The PDK used here is IHP SG13G2 with a modified .lib file: the timing, capacitance and power values were changed, while the .lef, .gds and wire RC files are unchanged. All results below are for the modified .lib, and differ from what the original PDK gives.

--- src/rtl/multicycle_alu_if.sv ---
// Operand/result bundle and start/busy/done handshake
// between the multi-cycle control and the ALU.
interface multicycle_alu_if #(
  parameter int WIDTH = 32,
  parameter int OP_W  = 5
);
  logic             start;
  logic [OP_W-1:0]  alu_op;
  logic [WIDTH-1:0] alu_a;
  logic [WIDTH-1:0] alu_b;
  logic [WIDTH-1:0] alu_out;
  logic [WIDTH-1:0] alu_hi;
  logic             flag;
  logic             div_zero;
  logic             busy;
  logic             done;

  modport master (
    output start, alu_op, alu_a, alu_b,
    input  alu_out, alu_hi, flag,
    input  div_zero, busy, done
  );

  modport slave (
    input  start, alu_op, alu_a, alu_b,
    output alu_out, alu_hi, flag,
    output div_zero, busy, done
  );
endinterface

--- src/rtl/multicycle_alu.sv ---
// Multi-cycle MIPS ALU: one-cycle arithmetic/logic/shift ops,
// iterative shift-add multiply and restoring divide into HI/LO.
module multicycle_alu #(
  parameter int WIDTH = 32,
  parameter int OP_W  = 5,
  parameter int SH_W  = 5
) (
  input logic             clk,
  input logic             rst_n,
  multicycle_alu_if.slave bus
);
  typedef enum logic [1:0] {
    IDLE, MUL, DIV, FIN
  } state_t;

  localparam logic [OP_W-1:0] OP_ZERO  = OP_W'(0);
  localparam logic [OP_W-1:0] OP_ADD   = OP_W'(1);
  localparam logic [OP_W-1:0] OP_SUB   = OP_W'(2);
  localparam logic [OP_W-1:0] OP_AND   = OP_W'(3);
  localparam logic [OP_W-1:0] OP_OR    = OP_W'(4);
  localparam logic [OP_W-1:0] OP_XOR   = OP_W'(5);
  localparam logic [OP_W-1:0] OP_NOR   = OP_W'(6);
  localparam logic [OP_W-1:0] OP_BGTZ  = OP_W'(7);
  localparam logic [OP_W-1:0] OP_SLT   = OP_W'(8);
  localparam logic [OP_W-1:0] OP_SLTU  = OP_W'(9);
  localparam logic [OP_W-1:0] OP_SLL   = OP_W'(10);
  localparam logic [OP_W-1:0] OP_SRL   = OP_W'(11);
  localparam logic [OP_W-1:0] OP_SRA   = OP_W'(12);
  localparam logic [OP_W-1:0] OP_MULT  = OP_W'(13);
  localparam logic [OP_W-1:0] OP_MULTU = OP_W'(14);
  localparam logic [OP_W-1:0] OP_DIV   = OP_W'(15);
  localparam logic [OP_W-1:0] OP_DIVU  = OP_W'(16);

  state_t             state;
  logic [SH_W-1:0]    cnt;
  logic [WIDTH-1:0]   p_hi;
  logic [WIDTH-1:0]   p_lo;
  logic [WIDTH-1:0]   mcand;
  logic               is_mul;
  logic               neg_lo;
  logic               neg_hi;
  logic               dz_r;
  logic [WIDTH-1:0]   out_r;
  logic [WIDTH-1:0]   hi_r;
  logic               flag_r;
  logic               dz_out;
  logic               busy_r;
  logic               done_r;

  logic [WIDTH-1:0]   a;
  logic [WIDTH-1:0]   b;
  logic [SH_W-1:0]    sh;
  logic               sgn_a;
  logic               sgn_b;
  logic [WIDTH-1:0]   abs_a;
  logic [WIDTH-1:0]   abs_b;
  logic               op_mul;
  logic               op_div;
  logic               op_sgn;
  logic [WIDTH-1:0]   opa;
  logic [WIDTH-1:0]   opb;

  assign a      = bus.alu_a;
  assign b      = bus.alu_b;
  assign sh     = b[SH_W-1:0];
  assign sgn_a  = a[WIDTH-1];
  assign sgn_b  = b[WIDTH-1];
  assign abs_a  = sgn_a ? -a : a;
  assign abs_b  = sgn_b ? -b : b;
  assign op_mul = (bus.alu_op == OP_MULT)
               || (bus.alu_op == OP_MULTU);
  assign op_div = (bus.alu_op == OP_DIV)
               || (bus.alu_op == OP_DIVU);
  assign op_sgn = (bus.alu_op == OP_MULT)
               || (bus.alu_op == OP_DIV);
  assign opa    = op_sgn ? abs_a : a;
  assign opb    = op_sgn ? abs_b : b;

  logic [WIDTH-1:0] sc_res;
  logic             sc_flag;

  always_comb begin
    sc_res  = '0;
    sc_flag = 1'b0;
    case (bus.alu_op)
      OP_ZERO: sc_res = '0;
      OP_ADD:  sc_res = a + b;
      OP_SUB:  sc_res = a - b;
      OP_AND:  sc_res = a & b;
      OP_OR:   sc_res = a | b;
      OP_XOR:  sc_res = a ^ b;
      OP_NOR:  sc_res = ~(a | b);
      OP_BGTZ: sc_flag = !sgn_a && (a != '0);
      OP_SLT:  sc_res = {{(WIDTH-1){1'b0}},
                         $signed(a) < $signed(b)};
      OP_SLTU: sc_res = {{(WIDTH-1){1'b0}}, a < b};
      OP_SLL:  sc_res = a << sh;
      OP_SRL:  sc_res = a >> sh;
      OP_SRA:  sc_res = $signed(a) >>> sh;
      OP_MULT, OP_MULTU,
      OP_DIV, OP_DIVU: sc_res = '0;
      default: sc_res = WIDTH'({(WIDTH/4+1){4'hC}});
    endcase
  end

  logic [WIDTH:0]     mul_sum;
  logic [WIDTH:0]     rs;
  logic               ge;
  logic [WIDTH-1:0]   rem_sub;
  logic [2*WIDTH-1:0] prod;
  logic [2*WIDTH-1:0] prod_fix;
  logic [WIDTH-1:0]   fin_lo;
  logic [WIDTH-1:0]   fin_hi;

  assign mul_sum  = {1'b0, p_hi}
                  + (p_lo[0] ? {1'b0, mcand} : '0);
  assign rs       = {p_hi, p_lo[WIDTH-1]};
  assign ge       = rs >= {1'b0, mcand};
  // rs < 2*divisor, so the difference fits in WIDTH bits
  assign rem_sub  = rs[WIDTH-1:0] - mcand;
  assign prod     = {p_hi, p_lo};
  assign prod_fix = neg_lo ? -prod : prod;

  always_comb begin
    fin_lo = neg_lo ? -p_lo : p_lo;
    fin_hi = neg_hi ? -p_hi : p_hi;
    if (is_mul) begin
      fin_lo = prod_fix[WIDTH-1:0];
      fin_hi = prod_fix[2*WIDTH-1:WIDTH];
    end
  end

  always_ff @(posedge clk or negedge rst_n) begin
    if (!rst_n) begin
      state  <= IDLE;
      cnt    <= '0;
      p_hi   <= '0;
      p_lo   <= '0;
      mcand  <= '0;
      is_mul <= 1'b0;
      neg_lo <= 1'b0;
      neg_hi <= 1'b0;
      dz_r   <= 1'b0;
      out_r  <= '0;
      hi_r   <= '0;
      flag_r <= 1'b0;
      dz_out <= 1'b0;
      busy_r <= 1'b0;
      done_r <= 1'b0;
    end else begin
      done_r <= 1'b0;
      case (state)
        IDLE: begin
          if (bus.start) begin
            cnt  <= SH_W'(WIDTH-1);
            dz_r <= 1'b0;
            if (op_mul) begin
              is_mul <= 1'b1;
              mcand  <= opa;
              p_lo   <= opb;
              p_hi   <= '0;
              neg_lo <= op_sgn && (sgn_a ^ sgn_b);
              neg_hi <= 1'b0;
              busy_r <= 1'b1;
              state  <= MUL;
            end else if (op_div) begin
              is_mul <= 1'b0;
              busy_r <= 1'b1;
              if (b == '0) begin
                p_lo   <= '1;
                p_hi   <= a;
                neg_lo <= 1'b0;
                neg_hi <= 1'b0;
                dz_r   <= 1'b1;
                state  <= FIN;
              end else begin
                p_lo   <= opa;
                p_hi   <= '0;
                mcand  <= opb;
                neg_lo <= op_sgn && (sgn_a ^ sgn_b);
                neg_hi <= op_sgn && sgn_a;
                state  <= DIV;
              end
            end else begin
              out_r  <= sc_res;
              hi_r   <= '0;
              flag_r <= sc_flag;
              dz_out <= 1'b0;
              done_r <= 1'b1;
            end
          end
        end
        MUL: begin
          p_hi <= mul_sum[WIDTH:1];
          p_lo <= {mul_sum[0], p_lo[WIDTH-1:1]};
          cnt  <= cnt - 1'b1;
          if (cnt == '0) state <= FIN;
        end
        DIV: begin
          p_hi <= ge ? rem_sub : rs[WIDTH-1:0];
          p_lo <= {p_lo[WIDTH-2:0], ge};
          cnt  <= cnt - 1'b1;
          if (cnt == '0) state <= FIN;
        end
        FIN: begin
          out_r  <= fin_lo;
          hi_r   <= fin_hi;
          flag_r <= 1'b0;
          dz_out <= dz_r;
          busy_r <= 1'b0;
          done_r <= 1'b1;
          state  <= IDLE;
        end
        default: state <= IDLE;
      endcase
    end
  end

  assign bus.alu_out  = out_r;
  assign bus.alu_hi   = hi_r;
  assign bus.flag     = flag_r;
  assign bus.div_zero = dz_out;
  assign bus.busy     = busy_r;
  assign bus.done     = done_r;
endmodule

--- src/flat_wrapper.sv ---
// flat-port wrapper written by rule: the top's interface ports become plain ports
module multicycle_alu_flat 
#(
  parameter int WIDTH = 32,
  parameter int OP_W  = 5,
  parameter int SH_W  = 5
)
  (clk, rst_n, bus_start, bus_alu_op, bus_alu_a, bus_alu_b, bus_alu_out, bus_alu_hi, bus_flag, bus_div_zero, bus_busy, bus_done);
  multicycle_alu_if #(.WIDTH(WIDTH), .OP_W(OP_W)) bus_i ();
  input logic clk;
  input logic rst_n;
  input wire logic [$bits(bus_i.start)-1:0] bus_start;
  input wire logic [$bits(bus_i.alu_op)-1:0] bus_alu_op;
  input wire logic [$bits(bus_i.alu_a)-1:0] bus_alu_a;
  input wire logic [$bits(bus_i.alu_b)-1:0] bus_alu_b;
  output wire logic [$bits(bus_i.alu_out)-1:0] bus_alu_out;
  output wire logic [$bits(bus_i.alu_hi)-1:0] bus_alu_hi;
  output wire logic [$bits(bus_i.flag)-1:0] bus_flag;
  output wire logic [$bits(bus_i.div_zero)-1:0] bus_div_zero;
  output wire logic [$bits(bus_i.busy)-1:0] bus_busy;
  output wire logic [$bits(bus_i.done)-1:0] bus_done;
  assign bus_i.start = bus_start;
  assign bus_i.alu_op = bus_alu_op;
  assign bus_i.alu_a = bus_alu_a;
  assign bus_i.alu_b = bus_alu_b;
  assign bus_alu_out = bus_i.alu_out;
  assign bus_alu_hi = bus_i.alu_hi;
  assign bus_flag = bus_i.flag;
  assign bus_div_zero = bus_i.div_zero;
  assign bus_busy = bus_i.busy;
  assign bus_done = bus_i.done;
  multicycle_alu #(.WIDTH(WIDTH), .OP_W(OP_W), .SH_W(SH_W)) u_core (.clk(clk), .rst_n(rst_n), .bus(bus_i));
endmodule
--- config.mk ---
export PLATFORM = ihp-sg13g2
export DESIGN_NAME = multicycle_alu_flat
export DESIGN_NICKNAME = d
export VERILOG_FILES = /design/src/rtl/multicycle_alu_if.sv /design/src/rtl/multicycle_alu.sv /design/src/flat_wrapper.sv
export SDC_FILE = /design/constraint.sdc
export NUM_CORES = 1
export LEC_CHECK = 0
export BUFFER_PORTS_ARGS = -buffer_cell sg13g2_buf_4
export CAP_MARGIN = 20
export CELL_PAD_IN_SITES_DETAIL_PLACEMENT = 1
export CELL_PAD_IN_SITES_GLOBAL_PLACEMENT = 1
export CORE_MARGIN = 20
export CORE_UTILIZATION = 53
export CTS_CLUSTER_SIZE = 8
export DETAILED_ROUTE_END_ITERATION = 8
export LIB_FILES = /design/modified/sg13g2_stdcell_typ_1p20V_25C.lib
export PLACE_DENSITY_LB_ADDON = 0.1
export SYNTH_ARGS = -nofsm -noshare
export SYNTH_HDL_FRONTEND = slang
export SYNTH_SLANG_ARGS = --single-unit
export TNS_END_PERCENT = 1
--- constraint.sdc ---
create_clock -name clk -period 7.7 [get_ports clk]
set_clock_uncertainty 0.15 [all_clocks]
set_input_delay 0.77 -clock clk [delete_from_list [all_inputs] [get_ports clk]]
set_output_delay 0.77 -clock clk [all_outputs]
set_load 0.01 [all_outputs]
--- ihp-sg13g2_excerpts/config.mk ---
# From ihp-sg13g2/config.mk (excerpt)
# The design's config.mk overrides what is set with ?=.
export DONT_USE_CELLS += \
sg13g2_lgcp_1 \
sg13g2_sighold \
sg13g2_slgcp_1 \
sg13g2_dfrbp_2
export MIN_ROUTING_LAYER    ?= Metal2
export MAX_ROUTING_LAYER    ?= Metal5
--- ihp-sg13g2_excerpts/tech.lef ---
# From ihp-sg13g2/lef/sg13g2_tech.lef (excerpt)
LAYER Metal1
  TYPE ROUTING ;
  DIRECTION HORIZONTAL ;
  PITCH 0.42 ;
  WIDTH 0.16 ;
END Metal1
LAYER Metal2
  TYPE ROUTING ;
  DIRECTION VERTICAL ;
  PITCH 0.48 ;
  WIDTH 0.20 ;
END Metal2
LAYER Metal3
  TYPE ROUTING ;
  DIRECTION HORIZONTAL ;
  PITCH 0.42 ;
  WIDTH 0.20 ;
END Metal3
LAYER Metal4
  TYPE ROUTING ;
  DIRECTION VERTICAL ;
  PITCH 0.48 ;
  WIDTH 0.20 ;
END Metal4
LAYER Metal5
  TYPE ROUTING ;
  DIRECTION HORIZONTAL ;
  PITCH 0.42 ;
  WIDTH 0.20 ;
END Metal5
# From ihp-sg13g2/lef/sg13g2_stdcell.lef (excerpt)
SITE CoreSite
  CLASS CORE ;
  SIZE 0.48 BY 3.78 ;
END CoreSite
--- ihp-sg13g2_excerpts/setRC.tcl ---
# From ihp-sg13g2/setRC.tcl (excerpt)
# Resistance in kohm and capacitance in pF, per um of wire. Final timing uses extracted values instead.
set_layer_rc -layer Metal2 -resistance 2.53519E-03 -capacitance 1.69121E-04
set_layer_rc -layer Metal3 -resistance 1.54329E-03 -capacitance 1.82832E-04
set_layer_rc -layer Metal4 -resistance 6.31424E-04 -capacitance 1.66454E-04
set_layer_rc -layer Metal5 -resistance 6.84051E-04 -capacitance 8.57431E-05
set_wire_rc -signal -resistance 2.07259E-03 -capacitance 1.73072E-04
set_wire_rc -clock -resistance 2.48603E-03 -capacitance 1.44812E-04
--- ihp-sg13g2_excerpts/modified/cells.lib ---
/* modified .lib (not the original values) */
/* Excerpt of the modified library that the flow read. Cells: for some kinds of gate, the type with
   the most instances after synthesis of the first run. It also covers part of the worst setup path
   after synthesis of the first run. Delay tables are given for some arcs of that path, cut to the
   rows and columns near its slews and loads. Of an arc's conditions, only those that set its delay
   on the path are kept. The other tables are samples, cut to their first index points. Everything
   else is left out. */
/* /design/modified/sg13g2_stdcell_typ_1p20V_25C.lib (modified) */
library (sg13g2_stdcell_typ_1p20V_25C) {
  delay_model : table_lookup;
  capacitive_load_unit (1,pf);
  leakage_power_unit : "1pW";
  time_unit : "1ns";
  voltage_unit : "1V";
  input_threshold_pct_fall : 50;
  input_threshold_pct_rise : 50;
  nom_voltage : 1.2;
  output_threshold_pct_fall : 50;
  output_threshold_pct_rise : 50;
  slew_lower_threshold_pct_fall : 20;
  slew_lower_threshold_pct_rise : 20;
  slew_upper_threshold_pct_fall : 80;
  slew_upper_threshold_pct_rise : 80;
  power_lut_template (POWER_7x7ds1) {
    variable_1 : input_transition_time;
    variable_2 : total_output_net_capacitance;
  }
  lu_table_template (TIMING_DELAY_7x7ds1) {
    variable_1 : input_net_transition;
    variable_2 : total_output_net_capacitance;
  }
  power_lut_template (passive_POWER_7x1ds1) {
    variable_1 : input_transition_time;
  }
  cell (sg13g2_a21o_1) {
    area : 12.7008;
    pin (X) {
      direction : "output";
      function : "((A1*A2)+B1)";
      timing () {
        related_pin : "B1";
        timing_sense : positive_unate;
        timing_type : combinational;
        when : "(A1 * !A2)";
        cell_rise (TIMING_DELAY_7x7ds1) {
          index_1 ("0.0186, 0.0966, 0.174");
          index_2 ("0.001, 0.0234");
          values ( \
            "0.0745804, 0.168047", \
            "0.122598, 0.218264", \
            "0.152562, 0.251519" \
          );
        }
      }
    }
    pin (A1) {
      direction : "input";
      capacitance : 0.00209254;
      rise_capacitance : 0.00208668;
      fall_capacitance : 0.0020984;
    }
    pin (A2) {
      direction : "input";
      capacitance : 0.00216165;
      rise_capacitance : 0.00219557;
      fall_capacitance : 0.00212773;
    }
    pin (B1) {
      direction : "input";
      capacitance : 0.00202636;
      rise_capacitance : 0.00207589;
      fall_capacitance : 0.00197683;
    }
  }
  cell (sg13g2_a21oi_1) {
    area : 9.072;
    cell_leakage_power : 113.332;
    pin (Y) {
      direction : "output";
      function : "!((A1*A2)+B1)";
    }
    pin (A1) {
      direction : "input";
      capacitance : 0.00232072;
      rise_capacitance : 0.00229916;
      fall_capacitance : 0.00234228;
    }
    pin (A2) {
      direction : "input";
      capacitance : 0.00234811;
      rise_capacitance : 0.00238378;
      fall_capacitance : 0.00231243;
    }
    pin (B1) {
      direction : "input";
      capacitance : 0.00221628;
      rise_capacitance : 0.00227058;
      fall_capacitance : 0.002162;
    }
  }
  cell (sg13g2_and2_1) {
    area : 9.072;
    cell_leakage_power : 61.9245;
    pin (X) {
      direction : "output";
      function : "(A*B)";
      timing () {
        related_pin : "A";
        timing_sense : positive_unate;
        timing_type : combinational;
        cell_rise (TIMING_DELAY_7x7ds1) {
          index_1 ("0.0186, 0.0966, 0.174");
          index_2 ("0.001, 0.0234, 0.039");
          values ( \
            "0.0609937, 0.124275, 0.164482", \
            "0.0906082, 0.154785, 0.194922", \
            "0.110042, 0.174979, 0.215324" \
          );
        }
      }
    }
    pin (A) {
      direction : "input";
      capacitance : 0.0029748;
      rise_capacitance : 0.00297691;
      fall_capacitance : 0.00297267;
    }
    pin (B) {
      direction : "input";
      capacitance : 0.00296726;
      rise_capacitance : 0.00302971;
      fall_capacitance : 0.00290481;
    }
  }
  cell (sg13g2_buf_1) {
    area : 7.2576;
    cell_leakage_power : 56.2617;
    pin (X) {
      direction : "output";
      function : "A";
    }
    pin (A) {
      direction : "input";
      capacitance : 0.00192388;
      rise_capacitance : 0.00194882;
      fall_capacitance : 0.00189894;
    }
  }
  cell (sg13g2_buf_2) {
    area : 9.072;
    pin (X) {
      direction : "output";
      function : "A";
      timing () {
        related_pin : "A";
        timing_sense : positive_unate;
        timing_type : combinational;
        cell_fall (TIMING_DELAY_7x7ds1) {
          index_1 ("0.0186, 0.0966, 0.174");
          index_2 ("0.001, 0.0468");
          values ( \
            "0.0811934, 0.163015", \
            "0.129447, 0.212998", \
            "0.161172, 0.247256" \
          );
        }
      }
    }
    pin (A) {
      direction : "input";
      capacitance : 0.00222637;
      rise_capacitance : 0.00226355;
      fall_capacitance : 0.00218919;
    }
  }
  cell (sg13g2_dfrbpq_1) {
    area : 48.9888;
    cell_leakage_power : 428.833;
    pin (Q) {
      direction : "output";
      function : "IQ";
      timing () {
        related_pin : "CLK";
        timing_sense : non_unate;
        timing_type : rising_edge;
        cell_rise (TIMING_DELAY_7x7ds1) {
          index_1 ("0.0186, 0.0966, 0.174");
          index_2 ("0.001, 0.0234, 0.039");
          values ( \
            "0.146933, 0.208263, 0.24898", \
            "0.18225, 0.24412, 0.284946", \
            "0.206379, 0.268135, 0.308951" \
          );
        }
      }
    }
    pin (CLK) {
      direction : "input";
      capacitance : 0.00310204;
      rise_capacitance : 0.00332567;
      fall_capacitance : 0.00284114;
      internal_power () {
        rise_power (passive_POWER_7x1ds1) {
          index_1 ("0.0186, 0.0966, 0.174");
          values ( \
            "0.00695948, 0.00671611, 0.00673275" \
          );
        }
      }
    }
    pin (D) {
      direction : "input";
      capacitance : 0.00158997;
      rise_capacitance : 0.00157867;
      fall_capacitance : 0.00160129;
    }
    pin (RESET_B) {
      direction : "input";
      capacitance : 0.00569706;
      rise_capacitance : 0.00570818;
      fall_capacitance : 0.00568779;
    }
    ff (IQ,IQN) {
      clear : "RESET_B'";
      clocked_on : "CLK";
      next_state : "D";
    }
  }
  cell (sg13g2_inv_1) {
    area : 5.4432;
    cell_leakage_power : 34.6518;
    pin (Y) {
      direction : "output";
      function : "!(A)";
      timing () {
        related_pin : "A";
        timing_sense : negative_unate;
        timing_type : combinational;
        cell_rise (TIMING_DELAY_7x7ds1) {
          index_1 ("0.0186, 0.0966, 0.174");
          index_2 ("0.001, 0.0234, 0.039");
          values ( \
            "0.0275567, 0.113762, 0.171704", \
            "0.0533768, 0.170688, 0.230938", \
            "0.0662755, 0.21578, 0.283058" \
          );
        }
      }
    }
    pin (A) {
      direction : "input";
      capacitance : 0.00295347;
      rise_capacitance : 0.00300678;
      fall_capacitance : 0.00290018;
    }
  }
  cell (sg13g2_mux2_1) {
    area : 18.144;
    cell_leakage_power : 167.511;
    pin (X) {
      direction : "output";
      function : "(!S*A0)+(S*A1)";
      timing () {
        related_pin : "S";
        timing_sense : negative_unate;
        timing_type : combinational;
        when : "(A0 * !A1)";
        cell_rise (TIMING_DELAY_7x7ds1) {
          index_1 ("0.0186, 0.0966");
          index_2 ("0.001, 0.0234, 0.039");
          values ( \
            "0.173343, 0.277206, 0.34273", \
            "0.223295, 0.327313, 0.392859" \
          );
        }
      }
    }
    pin (A0) {
      direction : "input";
      capacitance : 0.00216883;
      rise_capacitance : 0.00220195;
      fall_capacitance : 0.0021357;
    }
    pin (A1) {
      direction : "input";
      capacitance : 0.00225;
      rise_capacitance : 0.00228298;
      fall_capacitance : 0.00221701;
    }
    pin (S) {
      direction : "input";
      capacitance : 0.00393924;
      rise_capacitance : 0.00397534;
      fall_capacitance : 0.00390314;
    }
  }
  cell (sg13g2_nand2_1) {
    area : 7.2576;
    cell_leakage_power : 62.5591;
    pin (Y) {
      direction : "output";
      function : "!(A*B)";
    }
    pin (A) {
      direction : "input";
      capacitance : 0.0026262;
      rise_capacitance : 0.00266415;
      fall_capacitance : 0.00258824;
    }
    pin (B) {
      direction : "input";
      capacitance : 0.00271009;
      rise_capacitance : 0.00281739;
      fall_capacitance : 0.00260278;
    }
  }
  cell (sg13g2_nand3b_1) {
    area : 12.7008;
    pin (Y) {
      direction : "output";
      function : "!(!A_N*B*C)";
      timing () {
        related_pin : "A_N";
        timing_sense : positive_unate;
        timing_type : combinational;
        cell_fall (TIMING_DELAY_7x7ds1) {
          index_1 ("0.0186, 0.0966");
          index_2 ("0.001, 0.0234");
          values ( \
            "0.12869, 0.361756", \
            "0.182028, 0.415127" \
          );
        }
      }
    }
    pin (A_N) {
      direction : "input";
      capacitance : 0.00202253;
      rise_capacitance : 0.00204979;
      fall_capacitance : 0.00199526;
    }
    pin (B) {
      direction : "input";
      capacitance : 0.00270551;
      rise_capacitance : 0.0028017;
      fall_capacitance : 0.00260932;
    }
    pin (C) {
      direction : "input";
      capacitance : 0.00272075;
      rise_capacitance : 0.00283115;
      fall_capacitance : 0.00261036;
    }
  }
  cell (sg13g2_nor2_1) {
    area : 7.2576;
    cell_leakage_power : 74.6312;
    pin (Y) {
      direction : "output";
      function : "!(A+B)";
      internal_power () {
        related_pin : "B";
        rise_power (POWER_7x7ds1) {
          index_1 ("0.0186, 0.0966, 0.174");
          index_2 ("0.001, 0.0234, 0.039");
          values ( \
            "0.00221144, 0.00262507, 0.00262755", \
            "0.00212886, 0.0023743, 0.00240947", \
            "0.00228141, 0.00235241, 0.00237126" \
          );
        }
      }
    }
    pin (A) {
      direction : "input";
      capacitance : 0.00325353;
      rise_capacitance : 0.00322303;
      fall_capacitance : 0.00328402;
    }
    pin (B) {
      direction : "input";
      capacitance : 0.00312339;
      rise_capacitance : 0.00320226;
      fall_capacitance : 0.00304451;
    }
  }
  cell (sg13g2_nor2b_1) {
    area : 9.072;
    pin (Y) {
      direction : "output";
      function : "!(A+!B_N)";
      timing () {
        related_pin : "B_N";
        timing_sense : positive_unate;
        timing_type : combinational;
        cell_rise (TIMING_DELAY_7x7ds1) {
          index_1 ("0.0186, 0.0966");
          index_2 ("0.001, 0.0234, 0.039");
          values ( \
            "0.0654204, 0.184911, 0.266625", \
            "0.0959404, 0.215656, 0.297621" \
          );
        }
      }
    }
    pin (A) {
      direction : "input";
      capacitance : 0.00312812;
      rise_capacitance : 0.0032072;
      fall_capacitance : 0.00304905;
    }
    pin (B_N) {
      direction : "input";
      capacitance : 0.00242455;
      rise_capacitance : 0.00245686;
      fall_capacitance : 0.00239224;
    }
  }
  cell (sg13g2_o21ai_1) {
    area : 9.072;
    cell_leakage_power : 68.3856;
    pin (Y) {
      direction : "output";
      function : "!((A1+A2)*B1)";
      timing () {
        related_pin : "A1";
        timing_sense : negative_unate;
        timing_type : combinational;
        cell_fall (TIMING_DELAY_7x7ds1) {
          index_1 ("0.0966, 0.174");
          index_2 ("0.001, 0.0234");
          values ( \
            "0.0680873, 0.164196", \
            "0.083594, 0.191857" \
          );
        }
      }
      internal_power () {
        related_pin : "B1";
        rise_power (POWER_7x7ds1) {
          index_1 ("0.0186, 0.0966");
          index_2 ("0.001, 0.0234");
          values ( \
            "0.00110473, 0.00143974", \
            "0.00100468, 0.00128577" \
          );
        }
      }
    }
    pin (A1) {
      direction : "input";
      capacitance : 0.00380985;
      rise_capacitance : 0.00391452;
      fall_capacitance : 0.00370518;
    }
    pin (A2) {
      direction : "input";
      capacitance : 0.00377488;
      rise_capacitance : 0.00398612;
      fall_capacitance : 0.00356364;
    }
    pin (B1) {
      direction : "input";
      capacitance : 0.00362688;
      rise_capacitance : 0.00372857;
      fall_capacitance : 0.00352519;
    }
  }
  cell (sg13g2_or2_1) {
    area : 9.072;
    cell_leakage_power : 55.1496;
    pin (X) {
      direction : "output";
      function : "(A+B)";
      timing () {
        related_pin : "A";
        timing_sense : positive_unate;
        timing_type : combinational;
        cell_rise (TIMING_DELAY_7x7ds1) {
          index_1 ("0.0186, 0.0966, 0.174");
          index_2 ("0.001, 0.0234, 0.039");
          values ( \
            "0.0665127, 0.144362, 0.195613", \
            "0.110366, 0.188833, 0.240147", \
            "0.138646, 0.21814, 0.269405" \
          );
        }
      }
    }
    pin (A) {
      direction : "input";
      capacitance : 0.00291312;
      rise_capacitance : 0.00290197;
      fall_capacitance : 0.00292426;
    }
    pin (B) {
      direction : "input";
      capacitance : 0.0027106;
      rise_capacitance : 0.00277177;
      fall_capacitance : 0.00264942;
    }
  }
  cell (sg13g2_xnor2_1) {
    area : 14.5152;
    cell_leakage_power : 140.232;
    pin (Y) {
      direction : "output";
      function : "!(A^B)";
      timing () {
        related_pin : "A";
        timing_sense : non_unate;
        timing_type : combinational;
        cell_rise (TIMING_DELAY_7x7ds1) {
          index_1 ("0.0186, 0.0966");
          index_2 ("0.001, 0.0234, 0.039");
          values ( \
            "0.0620116, 0.212513, 0.315036", \
            "0.0934091, 0.249185, 0.352122" \
          );
        }
      }
    }
    pin (A) {
      direction : "input";
      capacitance : 0.00624019;
      rise_capacitance : 0.00627703;
      fall_capacitance : 0.00620335;
    }
    pin (B) {
      direction : "input";
      capacitance : 0.00564802;
      rise_capacitance : 0.00567167;
      fall_capacitance : 0.00562438;
    }
  }
}
# results with the modified .lib
**The excerpt's cells in the synthesized netlist of the first run**

Instances and area:

| cell | number | area of all instances (um2) |
|---|---|---|
| nor2_1 | 490 | 3,556.2 |
| o21ai_1 | 445 | 4,037.0 |
| buf_1 | 408 | 2,961.1 |
| nand2_1 | 391 | 2,837.7 |
| a21oi_1 | 287 | 2,603.7 |
| xnor2_1 | 192 | 2,786.9 |
| dfrbpq_1 | 175 | 8,573.0 |
| mux2_1 | 136 | 2,467.6 |
| inv_1 | 118 | 642.3 |
| nor2b_1 | 71 | 644.1 |
| and2_1 | 69 | 626.0 |
| buf_2 | 60 | 544.3 |
| a21o_1 | 55 | 698.5 |
| or2_1 | 49 | 444.5 |
| nand3b_1 | 22 | 279.4 |
| other types (22) | 793 | 9,679.7 |
| all cells | 3,761 | 43,382.2 |

**Slew, load and delay along the worst setup path after synthesis of the first run**

OpenSTA, ideal clock, no wires.

- Path kind: input to register
- Input arrival: 0.7700 ns

Arcs:

| cell | arc | transitions | input slew (ns) | load capacitance (pF) | arc delay (ns) |
|---|---|---|---|---|---|
| buf_4 | A->X | rise->rise | 0.0000 | 0.0247 | 0.1066 |
| nor2b_1 | B_N->Y | rise->rise | 0.0545 | 0.0023 | 0.0862 |
| buf_2 | A->X | rise->rise | 0.0380 | 0.0160 | 0.1176 |
| a221oi_1 | B1->Y | rise->fall | 0.0596 | 0.0020 | 0.0941 |
| nand3b_1 | A_N->Y | fall->fall | 0.0920 | 0.0019 | 0.1882 |
| buf_1 | A->X | fall->fall | 0.0839 | 0.0094 | 0.1346 |
| a221oi_1 | B1->Y | fall->rise | 0.0538 | 0.0020 | 0.1636 |
| buf_1 | A->X | rise->rise | 0.1340 | 0.0096 | 0.1579 |
| nor4_1 | B->Y | rise->fall | 0.0697 | 0.0029 | 0.0518 |
| or4_1 | B->X | fall->fall | 0.0381 | 0.0022 | 0.2272 |
| buf_2 | A->X | fall->fall | 0.0466 | 0.0095 | 0.1138 |
| a221oi_1 | A2->Y | fall->rise | 0.0385 | 0.0029 | 0.2021 |
| or2_1 | A->X | rise->rise | 0.1605 | 0.0020 | 0.1371 |
| buf_1 | A->X | rise->rise | 0.0289 | 0.0141 | 0.1231 |
| a21o_1 | B1->X | rise->rise | 0.0892 | 0.0047 | 0.1337 |
| a22oi_1 | A1->Y | rise->fall | 0.0508 | 0.0033 | 0.0954 |
| nor2_1 | A->Y | fall->rise | 0.0868 | 0.0020 | 0.0623 |
| buf_1 | A->X | rise->rise | 0.0407 | 0.0256 | 0.1744 |
| o21ai_1 | A1->Y | rise->fall | 0.1500 | 0.0019 | 0.0830 |
| buf_1 | A->X | fall->fall | 0.0434 | 0.0152 | 0.1308 |
| mux2_1 | S->X | fall->rise | 0.0747 | 0.0024 | 0.2157 |
| a21oi_1 | A2->Y | rise->fall | 0.0484 | 0.0021 | 0.0842 |
| a221oi_1 | C1->Y | fall->rise | 0.0796 | 0.0016 | 0.1233 |

- Data arrival time: 3.7767 ns
- Data required time: 7.4066 ns
- Path slack: 3.6299 ns

# results with the modified .lib
==> results of run 1 <==
-- sequential cells by signal, indices dropped and copies added, names as in the netlist --
signal               cells
u_core.p_hi             32
u_core.cnt               5
u_core.state             2
u_core.is_mul            1
u_core.p_lo             32
u_core.bus.alu_out      32
u_core.bus.alu_hi       32
u_core.neg_hi            1
u_core.bus.done          1
u_core.mcand            32
u_core.bus.flag          1
u_core.bus.div_zero      1
u_core.dz_r              1
u_core.neg_lo            1
u_core.bus.busy          1
-- cells in the mapped netlist --
library cell,number
and4_1,10
nor2b_1,71
xor2_1,83
mux4_1,4
nand2_2,2
a22oi_1,100
nor3_2,7
nor3_1,84
nor4_2,7
a221oi_1,148
nand4_1,34
nand2_1,391
dfrbpq_1,175
or4_1,14
buf_2,60
nand3_1,117
mux2_1,136
xnor2_1,192
buf_4,24
inv_1,118
a21o_1,55
o21ai_1,445
or2_1,49
or3_1,15
nand2b_2,3
buf_8,15
buf_16,2
inv_2,5
nand3b_1,22
nor2_1,490
and3_2,2
buf_1,408
and2_1,69
nor4_1,28
and3_1,16
a21oi_1,287
nand2b_1,73
-- worst min-delay path by stage --
stage                            end  slack, ns  cells past startpoint
2_1_floorplan          u_core.is_mul       0.11                      2
3_3_place_gp           u_core.is_mul       0.13                      2
3_5_place_dp           u_core.is_mul       0.13                      2
4_1_cts         u_core.bus.alu_hi[1]       0.15                      2
5_1_grt        u_core.bus.alu_hi[21]       0.17                      2
6_report        u_core.bus.alu_hi[1]       0.15                      2
-- cell families after synthesis --
group	count (synthesis)
XOR/XNOR	275
flip-flops	175
buffers and inverters	632
AO/OA/AOI/OAI	1035
multiplexers	140
AND/OR/NAND/NOR	1504
-- area by class of cell --
cell class	instances	share of cell area
clock buffer	64	0.0525
inverter	123	0.0146
multi-input combinational	2954	0.642
sequential	175	0.185
timing repair buffer	538	0.106
-- where the power goes --
group	internal (mW)	switching, mW
Combinational	0.980	1.98
Sequential	1.08	0.324
Clock	0.693	0.371
-- metrics by stage --
step | hold WS [ns] | util | setup slack (ns)
2_1_floorplan | 0.111 | - | 3.63
3_3_place_gp | 0.127 | 0.551 | 1.97
3_5_place_dp | 0.132 | 0.551 | 1.75
4_1_cts | 0.152 | 0.581 | 2.04
5_1_grt | 0.173 | 0.581 | 1.55
6_report | 0.148 | 0.581 | 1.89
-- layer usage --
layer   wire (µm)  track usage  part of all wire
Metal5        364            0            0.0026
Metal4      13600       0.0166             0.097
Metal2      68200        0.430              0.49
Metal3      58100        0.245              0.41
-- critical path, cell delays in order --
cell and delay [ns]:
buf_4 0.09, nor3_2 0.26, and4_1 0.28, nand4_1 0.43
nor4_2 0.24, nand4_1 0.59, nor4_2 0.26, nand2b_2 0.21
or4_1 0.30, nand3b_1 0.65, nor3_2 0.27, buf_1 0.31
buf_1 0.31, buf_1 0.32, a21oi_1 0.21, o21ai_1 0.09
a21oi_1 0.10, a221oi_1 0.20
-- placed cells by master (no fill, tap or decap), types with 84 or more instances in the layout --
| cell | n |
|---|---|
| xnor2_1 | 192 |
| buf_4 | 154 |
| a21oi_1 | 287 |
| nor2_1 | 490 |
| a22oi_1 | 100 |
| nand2_1 | 391 |
| dfrbpq_1 | 175 |
| mux2_1 | 136 |
| buf_1 | 399 |
| nand3_1 | 117 |
| o21ai_1 | 445 |
| a221oi_1 | 148 |
| inv_1 | 118 |
| nor3_1 | 84 |
==> impl_metrics.json, run 1 <==
{
  "status": "finished, violations left",
  "violations": "fanout limit",
  "grt_pass1_vias": 27500,
  "cts_setup_buffers": 0,
  "syn2layout_area_growth_pct": 7.04,
  "routed_wl_mm": 140,
  "synthCells": 3761,
  "antennaDiodeCount": 0,
  "slew_violations": 0,
  "fin_crit_sh": 0.755,
  "initial_core_util": 0.543,
  "fin_nets": 3913,
  "maxCapViolations": 0,
  "drtPass1Iterations": 6,
  "nWellTaps": 0,
  "yosys.area_share.simple": 0.292,
  "syn-cell-area_um2": 43400,
  "postLayoutCellArea_um2": 46400,
  "drv_fanout": 1,
  "htreeDepth": 5,
  "synth_top_cell_area_share": 0.198,
  "synthTopCellsByArea": "dfrbpq_1 20%, o21ai_1 9.3%, nor2_1 8.2%, buf_1 6.8%, nand2_1 6.5%",
  "hold_buffers": 0,
  "grt_max_degree": 17,
  "port_buffers": 139,
  "synth_compound_area_frac": 0.244,
  "fp.dieH_um": 326,
  "crit_end": "u_core.p_hi[28]",
  "rrSetupSlack_ns": 1.92,
  "drc_errors": 0,
  "synthMuxAreaShare": 0.0604,
  "hold_start": "u_core.bus.alu_hi[1]",
  "clk_latency_ns": 0.40,
  "dpl_cell_area_um2": 44000,
  "r2r-end": "u_core.p_hi[7]",
  "core.rowCount": 74,
  "cts_sinks": 175,
  "setup_viol": 0,
  "clkTransAtPathRegs_ns": 0.03,
  "syn_nets": 3833,
  "regArea_um2": 8570,
  "min_period_ns": 5.81,
  "leakagePower_nw": 1490,
  "dp_cells": 3790,
  "grt_pass1_wl_mm": 209,
  "r2r_start": "u_core.mcand[1]",
  "end_kind": "flop",
  "place.gp.congestion": 0.603,
  "ys_types": 37,
  "drive_gt1_frac": 0.0594,
  "via_per_inst": 7.47,
  "critPathLaunch": "bus_alu_b[2]",
  "antenna_found_initial": 0,
  "max_freq_mhz": 172,
  "cts_tree": "built",
  "tns_ns": 0,
  "die_w_um": 326,
  "root_buffer": "buf_16",
  "path_max_fanout": 8,
  "ys_seq_area_frac": 0.198,
  "stdcell_count": 3854,
  "reg2regPathDepth": 18,
  "post_drt_wl_per_cell_um": 36.4,
  "vias": 28800,
  "arrival_ns": 5.91,
  "crit_type": "primary input to flop",
  "synth_warnings": 1,
  "cp.required_ns": 7.80,
  "n_fill_cell": 6050,
  "ios": 140,
  "synth_comb_area_leader": "simple AND/OR/NAND/NOR gates",
  "p_per_area_nw_per_um2": 117,
  "ctsResizeCount": 0,
  "cts_buffers": 49,
  "gr-total-overflow": 0,
  "max-clock-path-buffers": 3,
  "synth_top_area_cell": "dfrbpq_1",
  "syn_area_per_cell_um2": 11.5,
  "dp_hpwl_mm": 115,
  "ys_ff_latch": 175,
  "multi_input_area_um2": 29800,
  "finalPower_mw": 5.43,
  "rsz0062_at_grt": "false",
  "yosys.area_share.xor_xnor": 0.0920,
  "die_area_um2": 106000,
  "grtUsageTotal": 0.168,
  "worstHoldPathType": "flop to flop",
  "ir_drop_mv": 4.52,
  "tightest_slew_ns": 1.09,
  "final-hold-violation-count": 0,
  "worstSetupStartpointType": "primary input",
  "core_um2": 79900,
  "drt_iter0_drc": 2548,
  "slew_headroom": 0.565,
  "drtAntennaViolNets": 0
}
Power figures use the tool's default switching activity.
==> inputs of run 2 (changes only) <==
Settings changed: CORE_UTILIZATION 53 to 49.
Clock period 7.7 ns to 5.75 ns, I/O delays scaled along.
# results with the modified .lib
==> run 2 against run 1 <==
Against the previous run: the flow still finishes with violations (fanout limit); critical path depth decreased by 1; sequential cell count did not move; critical endpoint is now u_core.p_hi[7]; worst setup slack worse by 1.2 ns; highest routed layer unchanged; largest power group unchanged.
==> impl_metrics.json, run 2 (synthesis results as in run 1) <==
{
  "ir_drop_mv": 4.34,
  "antennaDiodeCount": 0,
  "drv_fanout": 1,
  "drc_errors": 0,
  "pre_cts_ws_ns": 0.527,
  "tightest_slew_ns": 0.754,
  "grt_pass1_vias": 27500,
  "cts_buffers": 49,
  "grt_max_degree": 17,
  "htreeDepth": 5,
  "violations": "fanout limit",
  "fin_nets": 3929,
  "arrival_ns": 5.19,
  "gr-total-overflow": 0,
  "core_um2": 87600,
  "setup_viol": 0,
  "clk_latency_ns": 0.40,
  "antenna_found_initial": 0,
  "fin_ws_ns": 0.683,
  "final_util": 0.532,
  "vias": 28500,
  "root_buffer": "buf_16",
  "p_per_area_nw_per_um2": 157,
  "layout_common_cells": "490 x nor2_1, 445 x o21ai_1, 411 x buf_1, 391 x nand2_1, 287 x a21oi_1",
  "path_max_fanout": 8,
  "max_freq_mhz": 197,
  "drt_iter0_drc": 2346,
  "initial_core_util": 0.495,
  "ios": 140,
  "rsz0062_at_grt": "false",
  "n_fill_cell": 6631,
  "crit_chain": "nand2b_2 -> a221oi_1 -> o21ai_1 -> a221oi_1 -> and3_1 -> o21ai_1 -> o21ai_1 -> a221oi_1 -> a22oi_1 -> nand3_1 -> a22oi_1 -> nand3b_1 -> buf_1 -> buf_1 -> nand4_1 -> xor2_1 -> o21ai_1",
  "drive_gt1_frac": 0.0602,
  "die_area_um2": 114000,
  "cp.required_ns": 5.88,
  "ctsResizeCount": 0,
  "grtUsageTotal": 0.159,
  "port_buffers": 139,
  "tns_ns": 0,
  "worstHoldPathType": "flop to flop",
  "routed_wl_mm": 141,
  "dpl_cell_area_um2": 44100,
  "cp_slowest_stage_delay_ns": 0.46,
  "crit_type": "flop to flop",
  "die_w_um": 338,
  "hold_buffers": 0,
  "clkTransAtPathRegs_ns": 0.03,
  "crit_top_cell": "o21ai_1",
  "drtPass1Iterations": 5,
  "max-clock-path-buffers": 3,
  "fin_crit_sh": 0.881,
  "final_common_cell": "nor2_1",
  "nWellTaps": 0,
  "postLayoutCellArea_um2": 46600,
  "status": "finished, violations left",
  "cts_tree": "built",
  "core.rowCount": 78,
  "place.gp.congestion": 0.609,
  "min_period_ns": 5.07,
  "syn2layout_area_growth_pct": 7.33,
  "slew_headroom": 0.699,
  "cts_sinks": 175,
  "leakagePower_nw": 1890,
  "grt_pass1_wl_mm": 210,
  "final-hold-violation-count": 0,
  "via_per_inst": 7.35,
  "slew_violations": 0,
  "dp_cells": 3805,
  "fp.dieH_um": 338,
  "stdcell_count": 3870,
  "crit_slowest_cell": "a221oi_1",
  "dp_hpwl_mm": 117,
  "worstSetupStartpointType": "flop",
  "maxCapViolations": 0,
  "post_drt_wl_per_cell_um": 36.5,
  "drtAntennaViolNets": 0,
  "end_kind": "flop"
}
run 2: cell count changes in the layout (fill, tap and decap cells not counted):
| cell | delta |
|---|---|
| buf_2 | +4 |
| buf_1 | +12 |
run 2: area by class of cell:
class / count / area, µm² / share of cell area
sequential: 175 / 8570 / 0.184
multi-input combinational: 2954 / 29800 / 0.641
inverter: 123 / 679 / 0.0146
timing repair buffer: 554 / 5040 / 0.108
clock buffer: 64 / 2440 / 0.0524
run 2: metrics by stage:
stage / total power [mW] / hold slack (ns)
2_1_floorplan: 4.59 / 0.111
3_3_place_gp: 5.54 / 0.123
3_5_place_dp: 5.70 / 0.132
4_1_cts: 7.20 / 0.150
5_1_grt: 7.79 / 0.167
6_report: 7.29 / 0.146
run 2: power by group:
group	switching, mW	internal, mW
sequential	0.419	1.45
combinational	2.67	1.32
clock	0.497	0.929
total	3.59	3.70
run 2: what timing repair did:
action | 4_1_cts | 5_1_grt
setup buffers | 0 | 1
endpoints found under the setup margin | 0 | 7
hold endpoints to repair | 0 | 0
run 2: worst paths after layout:
| kind | start | to | slack (ns) | cells after the start |
|---|---|---|---|---|
| min in group asynchronous | rst_n | u_core.bus.alu_hi[18] | 0.28 | 1 |
| min reg2reg | u_core.bus.alu_hi[1] | u_core.bus.alu_hi[1] | 0.15 | 2 |
| max | u_core.mcand[1] | u_core.p_hi[7] | 0.68 | 17 |
| max in group asynchronous | rst_n | u_core.mcand[6] | 3.60 | 5 |
| min | u_core.bus.alu_hi[1] | u_core.bus.alu_hi[1] | 0.15 | 2 |
| max reg2reg | u_core.mcand[1] | u_core.p_hi[7] | 0.68 | 17 |
run 2: metal layers:
metal,share of wire,GRT usage,up-vias,wire length [µm]
Metal5,0.0013,0,-,179
Metal3,0.42,0.236,1542,59600
Metal2,0.49,0.402,13700,68700
Metal1,-,-,13200,-
Metal4,0.091,0.0141,21,12800
run 2: critical path, delay by kind of cell, from the launching register on:
family | cells | cell delay [ns]
DFF | 1 | 0.22
xor gates and xnor gates | 1 | 0.18
and+or+nand+nor | 5 | 1.37
AOI/OAI and AO/OA | 9 | 2.35
buffers and inverters | 2 | 0.66
